$ cat src/rtl/demux_1to2_stream_pkg.sv
// Shared constants for the 1-to-2 stream demux.
//   DATA_W  : default payload width
//   CNT_W   : default transfer-counter width
//   SEL_RF  : in_sel value routing to destination 0 (register-file port)
//   SEL_MEM : in_sel value routing to destination 1 (memory/IO port)
package demux_1to2_stream_pkg;

    localparam int unsigned DATA_W  = 16;
    localparam int unsigned CNT_W   = 8;
    localparam logic        SEL_RF  = 1'b0;
    localparam logic        SEL_MEM = 1'b1;

endpackage : demux_1to2_stream_pkg

$ cat src/rtl/demux_1to2_stream_out_slot.sv
// One-entry output register for a single demux destination (the out_slot block).
//   clk, reset : clock and synchronous active-high reset
//   load       : write load_data into the slot at the next edge
//   load_data  : payload to capture
//   ready      : destination consumes the held word this cycle
//   valid      : slot holds an unconsumed word (registered)
//   data       : held payload (registered)
//   free       : slot can take a word this cycle (combinational)
//   cnt        : wrap-around count of completed valid&&ready transfers (registered)
module demux_1to2_stream_out_slot
    import demux_1to2_stream_pkg::*;
#(
    parameter int unsigned WIDTH = DATA_W,
    parameter int unsigned CNT_W = demux_1to2_stream_pkg::CNT_W
) (
    input  logic             clk,
    input  logic             reset,
    input  logic             load,
    input  logic [WIDTH-1:0] load_data,
    input  logic             ready,
    output logic             valid,
    output logic [WIDTH-1:0] data,
    output logic             free,
    output logic [CNT_W-1:0] cnt
);

    logic drain;

    assign drain = valid && ready;

    // A draining slot is free in the same cycle, enabling one word per cycle.
    assign free = !valid || ready;

    // Load wins over drain so a simultaneous drain+load leaves the slot full.
    always_ff @(posedge clk) begin
        if (reset) begin
            valid <= 1'b0;
            data  <= '0;
            cnt   <= '0;
        end else begin
            if (drain) begin
                cnt <= cnt + CNT_W'(1);
            end
            if (load) begin
                valid <= 1'b1;
                data  <= load_data;
            end else if (drain) begin
                valid <= 1'b0;
            end
        end
    end

endmodule : demux_1to2_stream_out_slot

$ cat src/rtl/demux_1to2_stream.sv
// Steers one valid/ready stream to one of two registered destinations.
//   clk, reset            : clock and synchronous active-high reset
//   in_valid/in_ready     : upstream handshake (in_ready combinational, 0 in reset)
//   in_sel                : 0 -> out0, 1 -> out1
//   in_data               : payload
//   outN_valid/outN_ready : per-destination handshake
//   outN_data             : registered payload per destination
//   cnt0, cnt1            : wrap-around completed-transfer counters
module demux_1to2_stream
    import demux_1to2_stream_pkg::*;
#(
    parameter int unsigned WIDTH = DATA_W,
    parameter int unsigned CNT_W = demux_1to2_stream_pkg::CNT_W
) (
    input  logic             clk,
    input  logic             reset,
    input  logic             in_valid,
    output logic             in_ready,
    input  logic             in_sel,
    input  logic [WIDTH-1:0] in_data,
    output logic             out0_valid,
    input  logic             out0_ready,
    output logic [WIDTH-1:0] out0_data,
    output logic             out1_valid,
    input  logic             out1_ready,
    output logic [WIDTH-1:0] out1_data,
    output logic [CNT_W-1:0] cnt0,
    output logic [CNT_W-1:0] cnt1
);

    logic free0;
    logic free1;
    logic acc;
    logic load0;
    logic load1;

    // Readiness follows only the selected slot, so a stalled destination
    // never blocks traffic to the other one.
    assign in_ready = !reset && ((in_sel == SEL_MEM) ? free1 : free0);
    assign acc      = in_valid && in_ready;
    assign load0    = acc && (in_sel == SEL_RF);
    assign load1    = acc && (in_sel == SEL_MEM);

    demux_1to2_stream_out_slot #(
        .WIDTH (WIDTH),
        .CNT_W (CNT_W)
    ) u_slot0 (
        .clk       (clk),
        .reset     (reset),
        .load      (load0),
        .load_data (in_data),
        .ready     (out0_ready),
        .valid     (out0_valid),
        .data      (out0_data),
        .free      (free0),
        .cnt       (cnt0)
    );

    demux_1to2_stream_out_slot #(
        .WIDTH (WIDTH),
        .CNT_W (CNT_W)
    ) u_slot1 (
        .clk       (clk),
        .reset     (reset),
        .load      (load1),
        .load_data (in_data),
        .ready     (out1_ready),
        .valid     (out1_valid),
        .data      (out1_data),
        .free      (free1),
        .cnt       (cnt1)
    );

endmodule : demux_1to2_stream

$ cat config.mk
export PLATFORM = ihp-sg13g2
export DESIGN_NAME = demux_1to2_stream
export DESIGN_NICKNAME = d
export VERILOG_FILES = /design/src/rtl/demux_1to2_stream_pkg.sv /design/src/rtl/demux_1to2_stream_out_slot.sv /design/src/rtl/demux_1to2_stream.sv
export SDC_FILE = /design/constraint.sdc
export NUM_CORES = 1
export LEC_CHECK = 0
export BUFFER_PORTS_ARGS = -buffer_cell sg13g2_buf_2
export CORE_ASPECT_RATIO = 2
export CORE_MARGIN = 20
export CORE_UTILIZATION = 24
export DETAILED_ROUTE_END_ITERATION = 10
export GPL_TIMING_DRIVEN = 1
export SLEW_MARGIN = 20
export SYNTH_ARGS = -nofsm -noshare
export SYNTH_HDL_FRONTEND = slang
export SYNTH_SLANG_ARGS = --single-unit
$ cat constraint.sdc
create_clock -name clk -period 2.6 [get_ports clk]
set_input_delay 0.13 -clock clk [delete_from_list [all_inputs] [get_ports clk]]
set_output_delay 0.13 -clock clk [all_outputs]
set_load 0.01 [all_outputs]
$ cat ihp-sg13g2_excerpts/config.mk
# Excerpt of ihp-sg13g2/config.mk
# The design's config.mk overrides what is set with ?=.
export DONT_USE_CELLS += \
sg13g2_lgcp_1 \
sg13g2_sighold \
sg13g2_slgcp_1 \
sg13g2_dfrbp_2
export CORE_MARGIN ?= 17.5
export PLACE_DENSITY ?= 0.65
export MIN_ROUTING_LAYER    ?= Metal2
export MAX_ROUTING_LAYER    ?= Metal5
$ cat ihp-sg13g2_excerpts/tech.lef
# Excerpt of ihp-sg13g2/lef/sg13g2_tech.lef
LAYER Metal1
  TYPE ROUTING ;
  DIRECTION HORIZONTAL ;
  PITCH 0.42 ;
  WIDTH 0.16 ;
END Metal1
LAYER Metal2
  TYPE ROUTING ;
  DIRECTION VERTICAL ;
  PITCH 0.48 ;
  WIDTH 0.20 ;
END Metal2
LAYER Metal3
  TYPE ROUTING ;
  DIRECTION HORIZONTAL ;
  PITCH 0.42 ;
  WIDTH 0.20 ;
END Metal3
LAYER Metal4
  TYPE ROUTING ;
  DIRECTION VERTICAL ;
  PITCH 0.48 ;
  WIDTH 0.20 ;
END Metal4
LAYER Metal5
  TYPE ROUTING ;
  DIRECTION HORIZONTAL ;
  PITCH 0.42 ;
  WIDTH 0.20 ;
END Metal5
# Excerpt of ihp-sg13g2/lef/sg13g2_stdcell.lef
SITE CoreSite
  CLASS CORE ;
  SIZE 0.48 BY 3.78 ;
END CoreSite
$ cat ihp-sg13g2_excerpts/setRC.tcl
# Excerpt of ihp-sg13g2/setRC.tcl
# Resistance in kohm and capacitance in pF, per um of wire. Final timing uses extracted values instead.
set_layer_rc -layer Metal2 -resistance 2.53519E-03 -capacitance 1.69121E-04
set_layer_rc -layer Metal3 -resistance 1.54329E-03 -capacitance 1.82832E-04
set_layer_rc -layer Metal4 -resistance 6.31424E-04 -capacitance 1.66454E-04
set_layer_rc -layer Metal5 -resistance 6.84051E-04 -capacitance 8.57431E-05
set_wire_rc -signal -resistance 2.07259E-03 -capacitance 1.73072E-04
set_wire_rc -clock -resistance 2.48603E-03 -capacitance 1.44812E-04
$ cat ihp-sg13g2_excerpts/cells.lib
/* Excerpt of the cell library that the flow read, with its values unchanged. It holds, for a
   selection of cell families, the type with the most instances after synthesis of the first run. It
   also covers part of the worst setup path after synthesis of the first run. Delay tables are given
   for some arcs of that path, cut to the rows and columns near its slews and loads. Further tables
   are examples, with their first few index points only. Other cells, attributes and tables are
   omitted. */
/* ihp-sg13g2/lib/sg13g2_stdcell_typ_1p20V_25C.lib */
library (sg13g2_stdcell_typ_1p20V_25C) {
  delay_model : table_lookup;
  capacitive_load_unit (1,pf);
  leakage_power_unit : "1pW";
  time_unit : "1ns";
  voltage_unit : "1V";
  input_threshold_pct_fall : 50;
  input_threshold_pct_rise : 50;
  nom_temperature : 25;
  nom_voltage : 1.2;
  output_threshold_pct_fall : 50;
  output_threshold_pct_rise : 50;
  slew_lower_threshold_pct_fall : 20;
  slew_lower_threshold_pct_rise : 20;
  slew_upper_threshold_pct_fall : 80;
  slew_upper_threshold_pct_rise : 80;
  operating_conditions (sg13g2_stdcell_typ_1p20V_25C) {
    process : 1;
    temperature : 25;
    voltage : 1.2;
  }
  lu_table_template (TIMING_DELAY_7x7ds1) {
    variable_1 : input_net_transition;
    variable_2 : total_output_net_capacitance;
  }
  power_lut_template (passive_POWER_7x1ds1) {
    variable_1 : input_transition_time;
  }
  cell (sg13g2_a21oi_1) {
    area : 9.072;
    cell_leakage_power : 114.477;
    pin (Y) {
      direction : "output";
      function : "!((A1*A2)+B1)";
      max_capacitance : 0.3;
    }
    pin (A1) {
      direction : "input";
      capacitance : 0.00301392;
    }
    pin (A2) {
      direction : "input";
      capacitance : 0.00304949;
    }
    pin (B1) {
      direction : "input";
      capacitance : 0.00287829;
    }
  }
  cell (sg13g2_a21oi_2) {
    area : 14.5152;
    pin (Y) {
      direction : "output";
      function : "!((A1*A2)+B1)";
      max_capacitance : 0.6;
      timing () {
        related_pin : "A1";
        timing_sense : negative_unate;
        timing_type : combinational;
        cell_rise (TIMING_DELAY_7x7ds1) {
          index_1 ("0.0186, 0.0966, 0.174");
          index_2 ("0.001, 0.0468");
          values ( \
            "0.0426892, 0.17852", \
            "0.0672979, 0.210893", \
            "0.0802396, 0.238021" \
          );
        }
      }
    }
    pin (A1) {
      direction : "input";
      capacitance : 0.00581304;
    }
    pin (A2) {
      direction : "input";
      capacitance : 0.00608028;
    }
    pin (B1) {
      direction : "input";
      capacitance : 0.00564011;
    }
  }
  cell (sg13g2_buf_8) {
    area : 23.5872;
    pin (X) {
      direction : "output";
      function : "A";
      max_capacitance : 2.4;
      timing () {
        related_pin : "A";
        timing_sense : positive_unate;
        timing_type : combinational;
        cell_rise (TIMING_DELAY_7x7ds1) {
          index_1 ("0.174, 0.3294");
          index_2 ("0.001, 0.1872, 0.312");
          values ( \
            "0.118276, 0.194256, 0.23788", \
            "0.153844, 0.234287, 0.277558" \
          );
        }
      }
    }
    pin (A) {
      direction : "input";
      capacitance : 0.00856578;
    }
  }
  cell (sg13g2_dfrbpq_1) {
    area : 48.9888;
    cell_leakage_power : 510.516;
    pin (Q) {
      direction : "output";
      function : "IQ";
      max_capacitance : 0.3;
      timing () {
        related_pin : "CLK";
        timing_sense : non_unate;
        timing_type : rising_edge;
        cell_fall (TIMING_DELAY_7x7ds1) {
          index_1 ("0.0186, 0.0966");
          index_2 ("0.0234, 0.039");
          values ( \
            "0.209118, 0.243731", \
            "0.246853, 0.281603" \
          );
        }
      }
    }
    pin (CLK) {
      direction : "input";
      capacitance : 0.00276968;
      internal_power () {
        rise_power (passive_POWER_7x1ds1) {
          index_1 ("0.0186, 0.0966, 0.174");
          values ( \
            "0.0110468, 0.0106605, 0.0106869" \
          );
        }
      }
    }
    pin (D) {
      direction : "input";
      capacitance : 0.00141962;
    }
    pin (RESET_B) {
      direction : "input";
      capacitance : 0.00508666;
    }
    ff (IQ,IQN) {
      clear : "RESET_B'";
      clocked_on : "CLK";
      next_state : "D";
    }
  }
  cell (sg13g2_nand2_1) {
    area : 7.2576;
    cell_leakage_power : 81.2456;
    pin (Y) {
      direction : "output";
      function : "!(A*B)";
      max_capacitance : 0.3;
    }
    pin (A) {
      direction : "input";
      capacitance : 0.00288593;
    }
    pin (B) {
      direction : "input";
      capacitance : 0.00297812;
    }
  }
  cell (sg13g2_nand2_2) {
    area : 10.8864;
    pin (Y) {
      direction : "output";
      function : "!(A*B)";
      max_capacitance : 0.6;
      timing () {
        related_pin : "B";
        timing_sense : negative_unate;
        timing_type : combinational;
        cell_fall (TIMING_DELAY_7x7ds1) {
          index_1 ("0.0186, 0.0966");
          index_2 ("0.001, 0.0468");
          values ( \
            "0.0335398, 0.133185", \
            "0.0573555, 0.170153" \
          );
        }
      }
    }
    pin (A) {
      direction : "input";
      capacitance : 0.00559162;
    }
    pin (B) {
      direction : "input";
      capacitance : 0.00571313;
    }
  }
  cell (sg13g2_nor2_1) {
    area : 7.2576;
    cell_leakage_power : 82.9235;
    pin (Y) {
      direction : "output";
      function : "!(A+B)";
      max_capacitance : 0.3;
    }
    pin (A) {
      direction : "input";
      capacitance : 0.00304068;
    }
    pin (B) {
      direction : "input";
      capacitance : 0.00291906;
    }
  }
  cell (sg13g2_nor2b_1) {
    area : 9.072;
    pin (Y) {
      direction : "output";
      function : "!(A+!B_N)";
      max_capacitance : 0.3;
      timing () {
        related_pin : "B_N";
        timing_sense : positive_unate;
        timing_type : combinational;
        cell_fall (TIMING_DELAY_7x7ds1) {
          index_1 ("0.0186, 0.0966");
          index_2 ("0.001, 0.0234");
          values ( \
            "0.0589287, 0.112919", \
            "0.0923238, 0.147495" \
          );
        }
      }
    }
    pin (A) {
      direction : "input";
      capacitance : 0.00292348;
    }
    pin (B_N) {
      direction : "input";
      capacitance : 0.00226593;
    }
  }
  cell (sg13g2_nor4_2) {
    area : 21.7728;
    pin (Y) {
      direction : "output";
      function : "!(A+B+C+D)";
      max_capacitance : 0.6;
      timing () {
        related_pin : "D";
        timing_sense : negative_unate;
        timing_type : combinational;
        cell_rise (TIMING_DELAY_7x7ds1) {
          index_1 ("0.0186, 0.0966, 0.174");
          index_2 ("0.001, 0.0468");
          values ( \
            "0.0622659, 0.339914", \
            "0.0865372, 0.365531", \
            "0.10441, 0.392836" \
          );
        }
      }
    }
    pin (A) {
      direction : "input";
      capacitance : 0.00575888;
    }
    pin (B) {
      direction : "input";
      capacitance : 0.00571716;
    }
    pin (C) {
      direction : "input";
      capacitance : 0.00567206;
    }
    pin (D) {
      direction : "input";
      capacitance : 0.00553397;
    }
  }
}
* Cells and area after synthesis of the first run, for the excerpt's cell types
Instances and area:
- nand2_1 | number 60, area of all instances 435.5 um2
- dfrbpq_1 | number 50, area of all instances 2449.4 um2
- a21oi_1 | number 25, area of all instances 226.8 um2
- nor2_1 | number 20, area of all instances 145.2 um2
- a21oi_2 | number 10, area of all instances 145.2 um2
- nand2_2 | number 10, area of all instances 108.9 um2
- buf_8 | number 2, area of all instances 47.2 um2
- nor4_2 | number 1, area of all instances 21.8 um2
- nor2b_1 | number 1, area of all instances 9.1 um2
- types not in the excerpt (14) | number 51, area of all instances 551.6 um2
- total | number 230, area of all instances 4140.5 um2

* Slew, load and delay along the worst setup path after synthesis of the first run
No wires, ideal clock.
Start of the path: path kind register to register, launch clock arrival 0.0000 ns
Arcs:
- dfrbpq_1 | timing arc CLK->Q, edge in and out rise->fall, input slew 0.0000 ns, output load 0.0260 pF, cell delay 0.2060 ns
- nor2b_1 | timing arc B_N->Y, edge in and out fall->fall, input slew 0.0866 ns, output load 0.0082 pF, cell delay 0.1057 ns
- nor4_2 | timing arc D->Y, edge in and out fall->rise, input slew 0.0406 ns, output load 0.0273 pF, cell delay 0.2287 ns
- buf_8 | timing arc A->X, edge in and out rise->rise, input slew 0.2855 ns, output load 0.0595 pF, cell delay 0.1687 ns
- nand2_2 | timing arc B->Y, edge in and out rise->fall, input slew 0.0530 ns, output load 0.0059 pF, cell delay 0.0553 ns
- a21oi_2 | timing arc A1->Y, edge in and out fall->rise, input slew 0.0332 ns, output load 0.0014 pF, cell delay 0.0485 ns
End of the path: arrival time 0.8129 ns, required time 2.4726 ns, setup slack 1.6597 ns

==> metrics.txt, run 1 <==
# TYPE chip_impl_metric gauge
chip_impl_metric{name="place_area",unit="um^2"} 5120
chip_impl_metric{name="drt-vias-per-instance",unit=""} 5.05
chip_impl_metric{name="boundaryPins",unit=""} 73
chip_impl_metric{name="clock-sinks",unit=""} 50
chip_impl_info{name="yosysMostFrequentCell",value="nand2_1"} 1
chip_impl_metric{name="final-max-slew-violation-count",unit=""} 0
chip_impl_metric{name="well_tap_count",unit=""} 0
chip_impl_metric{name="die_area",unit="um^2"} 30000
chip_impl_metric{name="metal3_wirelength",unit="um"} 3980
chip_impl_metric{name="fanout_violations",unit=""} 0
chip_impl_metric{name="fmax",unit="MHz"} 895
chip_impl_metric{name="cts-buffers-inserted",unit=""} 9
chip_impl_metric{name="setup_viol",unit=""} 0
chip_impl_info{name="tritoncts",value="done"} 1
chip_impl_metric{name="postSynthCellCount",unit=""} 230
chip_impl_info{name="worst_hold_path_type",value="in -> reg"} 1
chip_impl_metric{name="postCtsResizedCells",unit=""} 0
chip_impl_info{name="worst_setup_path_end_kind",value="flop"} 1
chip_impl_metric{name="post_drt_wl_per_cell",unit="um"} 25.1
chip_impl_metric{name="sequential_cell_area",unit="um^2"} 2450
chip_impl_metric{name="fill_cells",unit=""} 1135
chip_impl_metric{name="rows",unit=""} 48
chip_impl_metric{name="final_period_minus_worst_setup_slack",unit="ns"} 1.12
chip_impl_metric{name="worstMarginPinSlew",unit="ns"} 0.269
chip_impl_metric{name="antenna_found_initial",unit=""} 0
chip_impl_info{name="grt_setup_unrepaired",value="false"} 1
chip_impl_info{name="cp-start-kind",value="flop"} 1
chip_impl_metric{name="port_buffers",unit=""} 72
chip_impl_metric{name="arrival",unit="ns"} 1.17
chip_impl_info{name="result_of_the_run",value="completed"} 1
chip_impl_metric{name="routedLengthmetal2",unit="um"} 5210
chip_impl_metric{name="core_area",unit="um^2"} 16800
chip_impl_info{name="synth.cells.most_frequent",value="nand2_1 (60), dfrbpq_1 (50), a21oi_1 (25)"} 1
chip_impl_metric{name="final_layout_size_suffix_gt1_share",unit="%"} 28.0
chip_impl_metric{name="drt_iter0_markers",unit=""} 122
chip_impl_metric{name="number_of_inserted_diodes",unit=""} 0
chip_impl_metric{name="final_area",unit="um^2"} 5370
chip_impl_metric{name="ys_seq_elements",unit=""} 50
chip_impl_metric{name="synth_warnings",unit=""} 1
chip_impl_metric{name="length_of_routed_metal4_wiring",unit="um"} 37
chip_impl_metric{name="worst_ir_drop_vdd",unit="mV"} 2.24
chip_impl_metric{name="hold-worst-slack",unit="ns"} 0.124
chip_impl_info{name="top_flip_flop_cell_by_instance_count_after_synthesis",value="dfrbpq_1"} 1
chip_impl_metric{name="net_total_in_the_final_layout",unit=""} 386
chip_impl_metric{name="starting_density",unit="%"} 24.6
chip_impl_metric{name="final_hold_viol_count",unit=""} 0
chip_impl_metric{name="first_global_vias",unit=""} 1967
chip_impl_info{name="post_synth_main_area_contributors",value="dfrbpq_1 (59%), nand2_1 (11%), a21oi_1 (5.5%)"} 1
chip_impl_metric{name="postCtsSetupBuffers",unit=""} 0
chip_impl_metric{name="die_height",unit="um"} 226
chip_impl_metric{name="power.leakage",unit="nW"} 731
chip_impl_metric{name="cts.hold.buffers_added",unit=""} 0
chip_impl_metric{name="cts_clock_pin_slew_for_the_worst_setup_and_hold_paths",unit="ns"} 0.03
chip_impl_info{name="root_buffer",value="buf_8"} 1
chip_impl_metric{name="maxSlewHeadroom",unit="%"} 89.3
chip_impl_metric{name="htreeDepth",unit=""} 3
chip_impl_metric{name="detail_route.drc_violations",unit=""} 0
chip_impl_metric{name="worstPathMaxFanout",unit=""} 8
chip_impl_metric{name="wl",unit="um"} 9250
chip_impl_metric{name="detailedRoute.firstPassIterationCount",unit=""} 4
chip_impl_metric{name="multiInputGateArea",unit="um^2"} 1530
chip_impl_metric{name="synth_sequential_area_ratio",unit="%"} 59.2
chip_impl_metric{name="place_congestion",unit=""} 0.535
chip_impl_metric{name="synth.distinct_cells",unit=""} 23
chip_impl_metric{name="gr-usage-all-layers",unit="%"} 4.50
chip_impl_metric{name="synth.avg_cell_area",unit="um^2"} 18.0
chip_impl_metric{name="pin_count_of_the_biggest_net_entering_global_routing",unit=""} 9
chip_impl_metric{name="grt_first_pass_wirelength",unit="um"} 14100
chip_impl_info{name="setup.worst_path.class",value="reg -> reg"} 1
chip_impl_metric{name="place.detailed.hpwl",unit="um"} 7630
chip_impl_metric{name="die_width",unit="um"} 133
chip_impl_metric{name="skew",unit="ns"} 0.00394
chip_impl_metric{name="area_growth",unit="%"} 29.6
chip_impl_metric{name="overflow",unit=""} 0
chip_impl_metric{name="max-cap-violations",unit=""} 0
chip_impl_metric{name="clk_latency",unit="ns"} 0.18
chip_impl_metric{name="cp.required",unit="ns"} 2.65
chip_impl_metric{name="vias",unit=""} 1860
chip_impl_metric{name="synthesis.area",unit="um^2"} 4140
chip_impl_metric{name="tns",unit="ns"} 0
chip_impl_metric{name="final_min_period_over_clock_period",unit="%"} 43.0
chip_impl_info{name="yosysTopAreaCell",value="dfrbpq_1"} 1
chip_impl_metric{name="synth_top_cell_area_share",unit="%"} 59.2
chip_impl_metric{name="cts-root-to-sink-buffers",unit=""} 2
chip_impl_metric{name="dp_worst_setup_slack",unit="ns"} 1.51
chip_impl_metric{name="finalWorstSetupSlack",unit="ns"} 1.48
chip_impl_metric{name="power.density_cell_area",unit="nW/um^2"} 300
chip_impl_metric{name="route.antenna.remaining_nets",unit=""} 0
## kinds of logic (layout without fill, tap and decap cells)
logic type / Yosys count / count (layout) / share of synthesized area, %
other: 1 / 50 / 0.175
DFF: 50 / 50 / 59.2
and+or+nand+nor: 112 / 112 / 22.4
AOI/OAI and AO/OA: 35 / 35 / 8.98
buffers and inverters: 16 / 105 / 3.68
xor gates and xnor gates: 16 / 16 / 5.61
## flip-flops by register name, indices dropped and copies added, names as in the netlist
name and cells:
u_slot0.cnt 8, u_slot0.valid 1, u_slot1.valid 1, u_slot1.cnt 8, u_slot1.data 16, u_slot0.data 16
## worst max-delay path, cell delays in order, from the launching register on
cell and delay, ns:
dfrbpq_1 0.22, nor2b_1 0.11, nor4_2 0.19, buf_1 0.30, nand2_2 0.10, a21oi_2 0.07
## metal layers
layer / part of all wire (%) / global-route usage, %
Metal2: 56 / 12.2
Metal3: 43 / 6.51
Metal4: 0.40 / 0
Metal5: 0.19 / 0
## layout by cell type (no fill, tap or decap)
cell type	count
buf_2	72
nand2_1	60
dfrbpq_1	50
tiehi	50
a21oi_1	25
nor2_1	20
buf_1	15
nand2_2	10
a21oi_2	10
inv_1	9
buf_8	9
xnor2_1	8
xor2_1	8
nand3_1	7
nor3_1	4
nand2b_1	2
nand4_1	2
and4_1	2
nor2b_1	1
nor2b_2	1
and3_1	1
nor4_2	1
nand3b_1	1
## path summary, 6_finish.rpt
| check | from | endpoint | slack (ns) | cells past startpoint |
|---|---|---|---|---|
| worst min register to register | u_slot1.data[2] | u_slot1.data[2] | 0.30 | 2 |
| worst min-delay path | reset | u_slot0.valid | 0.12 | 2 |
| worst max-delay path | u_slot0.valid | u_slot0.data[9] | 1.48 | 5 |
| worst max register to register | u_slot0.valid | u_slot0.data[9] | 1.48 | 5 |
## through the flow
stage | total power [mW] | utilization [%] | std cells
after floorplan | 1.12 | - | 279
after global placement | 1.16 | 30.5 | 353
after detailed placement | 1.16 | 30.5 | 353
after CTS | 1.62 | 31.9 | 368
after global routing | 1.67 | 31.9 | 368
final | 1.61 | 31.9 | 368
## power breakdown
group,internal (mW),switching [mW],total [mW]
clock network,0.262,0.194,0.456
logic,0.0303,0.0516,0.0819
registers,1.06,0.00680,1.07
total,1.35,0.253,1.61
## area by class of cell
| type | count | share of cell area, % |
|---|---|---|
| Sequential cell | 50 | 45.6 |
| Multi-Input combinational cell | 163 | 28.5 |
| Inverter | 3 | 0.304 |
| Timing Repair Buffer | 87 | 14.2 |
| Clock buffer | 9 | 3.96 |
| Clock inverter | 6 | 0.609 |
| Tie cell | 50 | 6.76 |
(Power assumes the default switching activity.)
==> run 2, diff against run 1 <==
ABC_AREA = 1   (was unset)
clock period = 1.1 ns   (was 2.6 ns; I/O delays follow)
==> metrics.txt, run 2 <==
# TYPE chip_impl_metric gauge
chip_impl_metric{name="power.density_cell_area",unit="nW/um^2"} 689
chip_impl_metric{name="well_tap_count",unit=""} 0
chip_impl_metric{name="synth.avg_cell_area",unit="um^2"} 16.1
chip_impl_metric{name="drt_iter0_markers",unit=""} 71
chip_impl_metric{name="cp_num_cells",unit=""} 6
chip_impl_metric{name="fanout_violations",unit=""} 0
chip_impl_info{name="worstPathCellList",value="nand2_1 > nand4_1 > buf_4 > buf_2 > o21ai_1 > a21oi_1"} 1
chip_impl_metric{name="ys_seq_elements",unit=""} 50
chip_impl_metric{name="arrival",unit="ns"} 1.07
chip_impl_metric{name="post_drt_wl_per_cell",unit="um"} 23.9
chip_impl_metric{name="place_area",unit="um^2"} 5430
chip_impl_metric{name="place_congestion",unit=""} 0.515
chip_impl_info{name="result_of_the_run",value="completed"} 1
chip_impl_metric{name="clockPowerShare",unit="%"} 27.7
chip_impl_metric{name="worstPathMaxFanout",unit=""} 8
chip_impl_info{name="yosysTopAreaCell",value="dfrbpq_1"} 1
chip_impl_info{name="hold_end",value="u_slot1.data[12]"} 1
chip_impl_metric{name="die_height",unit="um"} 232
chip_impl_metric{name="place.detailed.hpwl",unit="um"} 8580
chip_impl_metric{name="setup_viol",unit=""} 0
chip_impl_metric{name="worstMarginPinSlew",unit="ns"} 0.200
chip_impl_metric{name="hold_depth",unit=""} 4
chip_impl_metric{name="final-max-slew-violation-count",unit=""} 0
chip_impl_metric{name="final_layout_size_suffix_gt1_share",unit="%"} 28.7
chip_impl_metric{name="grt_first_pass_wirelength",unit="um"} 15100
chip_impl_info{name="crit-reg2reg-capture",value="u_slot1.data[11]"} 1
chip_impl_metric{name="fill_cells",unit=""} 1213
chip_impl_metric{name="die_area",unit="um^2"} 31400
chip_impl_metric{name="rows",unit=""} 49
chip_impl_metric{name="cp.required",unit="ns"} 1.16
chip_impl_info{name="synth.cells.most_frequent",value="dfrbpq_1 (50), inv_1 (40), nand2_1 (28)"} 1
chip_impl_metric{name="area_growth",unit="%"} 30.1
chip_impl_metric{name="synth_warnings",unit=""} 1
chip_impl_metric{name="dp_worst_setup_slack",unit="ns"} 0.0503
chip_impl_info{name="post_synth_main_area_contributors",value="dfrbpq_1 (56%), a21oi_1 (5.6%), inv_1 (4.9%)"} 1
chip_impl_metric{name="detail_route.drc_violations",unit=""} 0
chip_impl_metric{name="cts.hold.buffers_added",unit=""} 0
chip_impl_metric{name="pin_count_of_the_biggest_net_entering_global_routing",unit=""} 9
chip_impl_metric{name="starting_density",unit="%"} 24.9
chip_impl_metric{name="internal_power",unit="mW"} 3.27
chip_impl_info{name="family_of_cells_with_the_greatest_summed_delay_on_the_critical_path",value="buffers and inverters"} 1
chip_impl_metric{name="final_min_period_over_clock_period",unit="%"} 92.5
chip_impl_metric{name="detailedRoute.firstPassIterationCount",unit=""} 4
chip_impl_metric{name="port_buffers",unit=""} 72
chip_impl_metric{name="tns",unit="ns"} 0
chip_impl_metric{name="skew",unit="ns"} 0.00332
chip_impl_metric{name="drt-vias-per-instance",unit=""} 4.82
chip_impl_metric{name="power.leakage",unit="nW"} 763
chip_impl_metric{name="total_switching_power",unit="mW"} 0.674
chip_impl_metric{name="maxSlewHeadroom",unit="%"} 92.0
chip_impl_metric{name="worstPathBufferInverterCount",unit=""} 2
chip_impl_metric{name="number_of_inserted_diodes",unit=""} 0
chip_impl_metric{name="synth_top_cell_area_share",unit="%"} 55.6
chip_impl_metric{name="final_area",unit="um^2"} 5730
chip_impl_info{name="top_flip_flop_cell_by_instance_count_after_synthesis",value="dfrbpq_1"} 1
chip_impl_metric{name="switching_fraction",unit="%"} 17.1
chip_impl_metric{name="vias",unit=""} 2050
chip_impl_metric{name="wl",unit="um"} 10200
chip_impl_metric{name="finalWorstSetupSlack",unit="ns"} 0.0827
chip_impl_metric{name="synth_sequential_area_ratio",unit="%"} 55.6
chip_impl_info{name="mostFrequentLayoutCell",value="buf_2"} 1
chip_impl_metric{name="max-cap-violations",unit=""} 0
chip_impl_metric{name="final_hold_viol_count",unit=""} 0
chip_impl_metric{name="final_period_minus_worst_setup_slack",unit="ns"} 1.02
chip_impl_metric{name="clk_latency",unit="ns"} 0.18
chip_impl_metric{name="net_total_in_the_final_layout",unit=""} 443
chip_impl_metric{name="timing.reg2reg.setup_slack",unit="ns"} 0.08
chip_impl_info{name="worst_hold_path_type",value="in -> reg"} 1
chip_impl_info{name="rr_startpoint",value="u_slot1.valid"} 1
chip_impl_metric{name="route.antenna.remaining_nets",unit=""} 0
chip_impl_metric{name="gr-usage-all-layers",unit="%"} 4.56
chip_impl_metric{name="overflow",unit=""} 0
chip_impl_metric{name="clock-sinks",unit=""} 50
chip_impl_metric{name="cp_slowest_stage_delay",unit="ns"} 0.22
chip_impl_info{name="hold_path_startpoint",value="reset"} 1
chip_impl_metric{name="power_frac_comb",unit="%"} 7.3
chip_impl_metric{name="cts-root-to-sink-buffers",unit=""} 2
chip_impl_metric{name="synthesis.area",unit="um^2"} 4400
chip_impl_info{name="worst_setup_path_end_kind",value="flop"} 1
chip_impl_metric{name="antenna_found_initial",unit=""} 0
chip_impl_metric{name="synth.distinct_cells",unit=""} 24
chip_impl_metric{name="cts_clock_pin_slew_for_the_worst_setup_and_hold_paths",unit="ns"} 0.03
chip_impl_info{name="cp-start-kind",value="flop"} 1
chip_impl_metric{name="power.share.sequential",unit="%"} 65.0
chip_impl_metric{name="multiInputGateArea",unit="um^2"} 1500
chip_impl_metric{name="sequential_cell_area",unit="um^2"} 2450
chip_impl_metric{name="htreeDepth",unit=""} 3
chip_impl_info{name="yosysMostFrequentCell",value="dfrbpq_1"} 1
chip_impl_metric{name="fmax",unit="MHz"} 983
chip_impl_info{name="layout_common_cells",value="buf_2 (75), tiehi (50), dfrbpq_1 (49)"} 1
chip_impl_metric{name="first_global_vias",unit=""} 2220
chip_impl_info{name="setup.worst_path.class",value="reg -> reg"} 1
chip_impl_metric{name="cts-buffers-inserted",unit=""} 9
chip_impl_info{name="tritoncts",value="done"} 1
chip_impl_metric{name="postSynthCellCount",unit=""} 274
chip_impl_metric{name="total_power",unit="mW"} 3.95
chip_impl_info{name="cp_slowest_cell",value="dfrbpq_1"} 1
chip_impl_metric{name="core_area",unit="um^2"} 17700
chip_impl_info{name="root_buffer",value="buf_8"} 1
chip_impl_metric{name="boundaryPins",unit=""} 73
chip_impl_metric{name="reg2reg_depth",unit=""} 6
chip_impl_metric{name="die_width",unit="um"} 136
chip_impl_metric{name="worst_ir_drop_vdd",unit="mV"} 5.62
chip_impl_info{name="reg_top3",value="u_slot0.data: 16 flops, u_slot1.data: 16 flops"} 1
==> run 2: changes by cell type after synthesis, sizes merged, moves of 2 or more <==
cell / change
nand3: +14
nor2b: +6
inv: +41
buf: +2
nor3: +9
xor2: -8
and4: -2
nor2: +13
nand2: -38
xnor2: -8
o21ai: +17
==> run 2: cell type report <==
cell class | count | area share, %
clock buffers | 9 | 3.71
multi-input cells | 164 | 26.2
tie cells | 50 | 6.34
flip-flops and latches | 50 | 42.8
clock inverters | 6 | 0.570
inverters | 44 | 4.37
repair buffers | 102 | 16.0
==> run 2: tightest hold or removal path, cell delays in order <==
cell	delay, ns
buf_2	0.06
inv_2	0.04
o21ai_1	0.04
a21oi_1	0.03
==> run 2: power by group through the flow <==
stage / clock, mW / combinational, mW / sequential [mW]
floorplan: 0 / 0.151 / 2.59
finish: 1.09 / 0.289 / 2.56
global placement: 0 / 0.285 / 2.59
CTS: 1.11 / 0.288 / 2.56
global route: 1.18 / 0.327 / 2.57
detailed placement: 0 / 0.287 / 2.59
==> run 2: metrics by stage <==
| stage | hold slack (ns) | instances | util (%) |
|---|---|---|---|
| after floorplan | 0.114 | 323 | - |
| after global placement | 0.267 | 406 | 30.7 |
| after detailed placement | 0.269 | 406 | 30.7 |
| after CTS | 0.0673 | 421 | 32.1 |
| after global routing | 0.0750 | 425 | 32.4 |
| final | 0.0846 | 425 | 32.4 |
==> run 2: worst max-delay path by stage <==
| stage | slack (ns) | endpoint | from |
|---|---|---|---|
| after floorplan | 0.14 | u_slot0.data[12] | u_slot0.valid |
| after global placement | 0.09 | u_slot0.data[13] | u_slot0.valid |
| after detailed placement | 0.05 | u_slot0.cnt[7] | u_slot0.valid |
| after CTS | 0.04 | u_slot0.cnt[7] | u_slot0.valid |
| after global routing | -0.009 | u_slot1.data[11] | u_slot1.valid |
| final | 0.08 | u_slot1.data[11] | u_slot1.valid |
==> run 2: cells by family after synthesis <==
kind of cell,after synthesis,share of synthesized area [%]
compound gates,53,12.0
flops,50,55.6
buf+inv,59,10.2
simple gates,111,22.0
other cells,1,0.165
==> run 2: what timing repair did <==
item                       4_1_cts  5_1_grt
setup endpoints to repair        0       18
setup buffers                    0        4
gates resized for setup          0        2
==> run 2: metal layers <==
metal	vias to the layer above	wire length [um]	part of all wire (%)	global-route usage, %
Metal1	1153	-	-	-
Metal4	2	77	0.76	0
Metal2	877	5290	52	11.2
Metal5	-	2	0.020	0
Metal3	18	4800	47	7.36
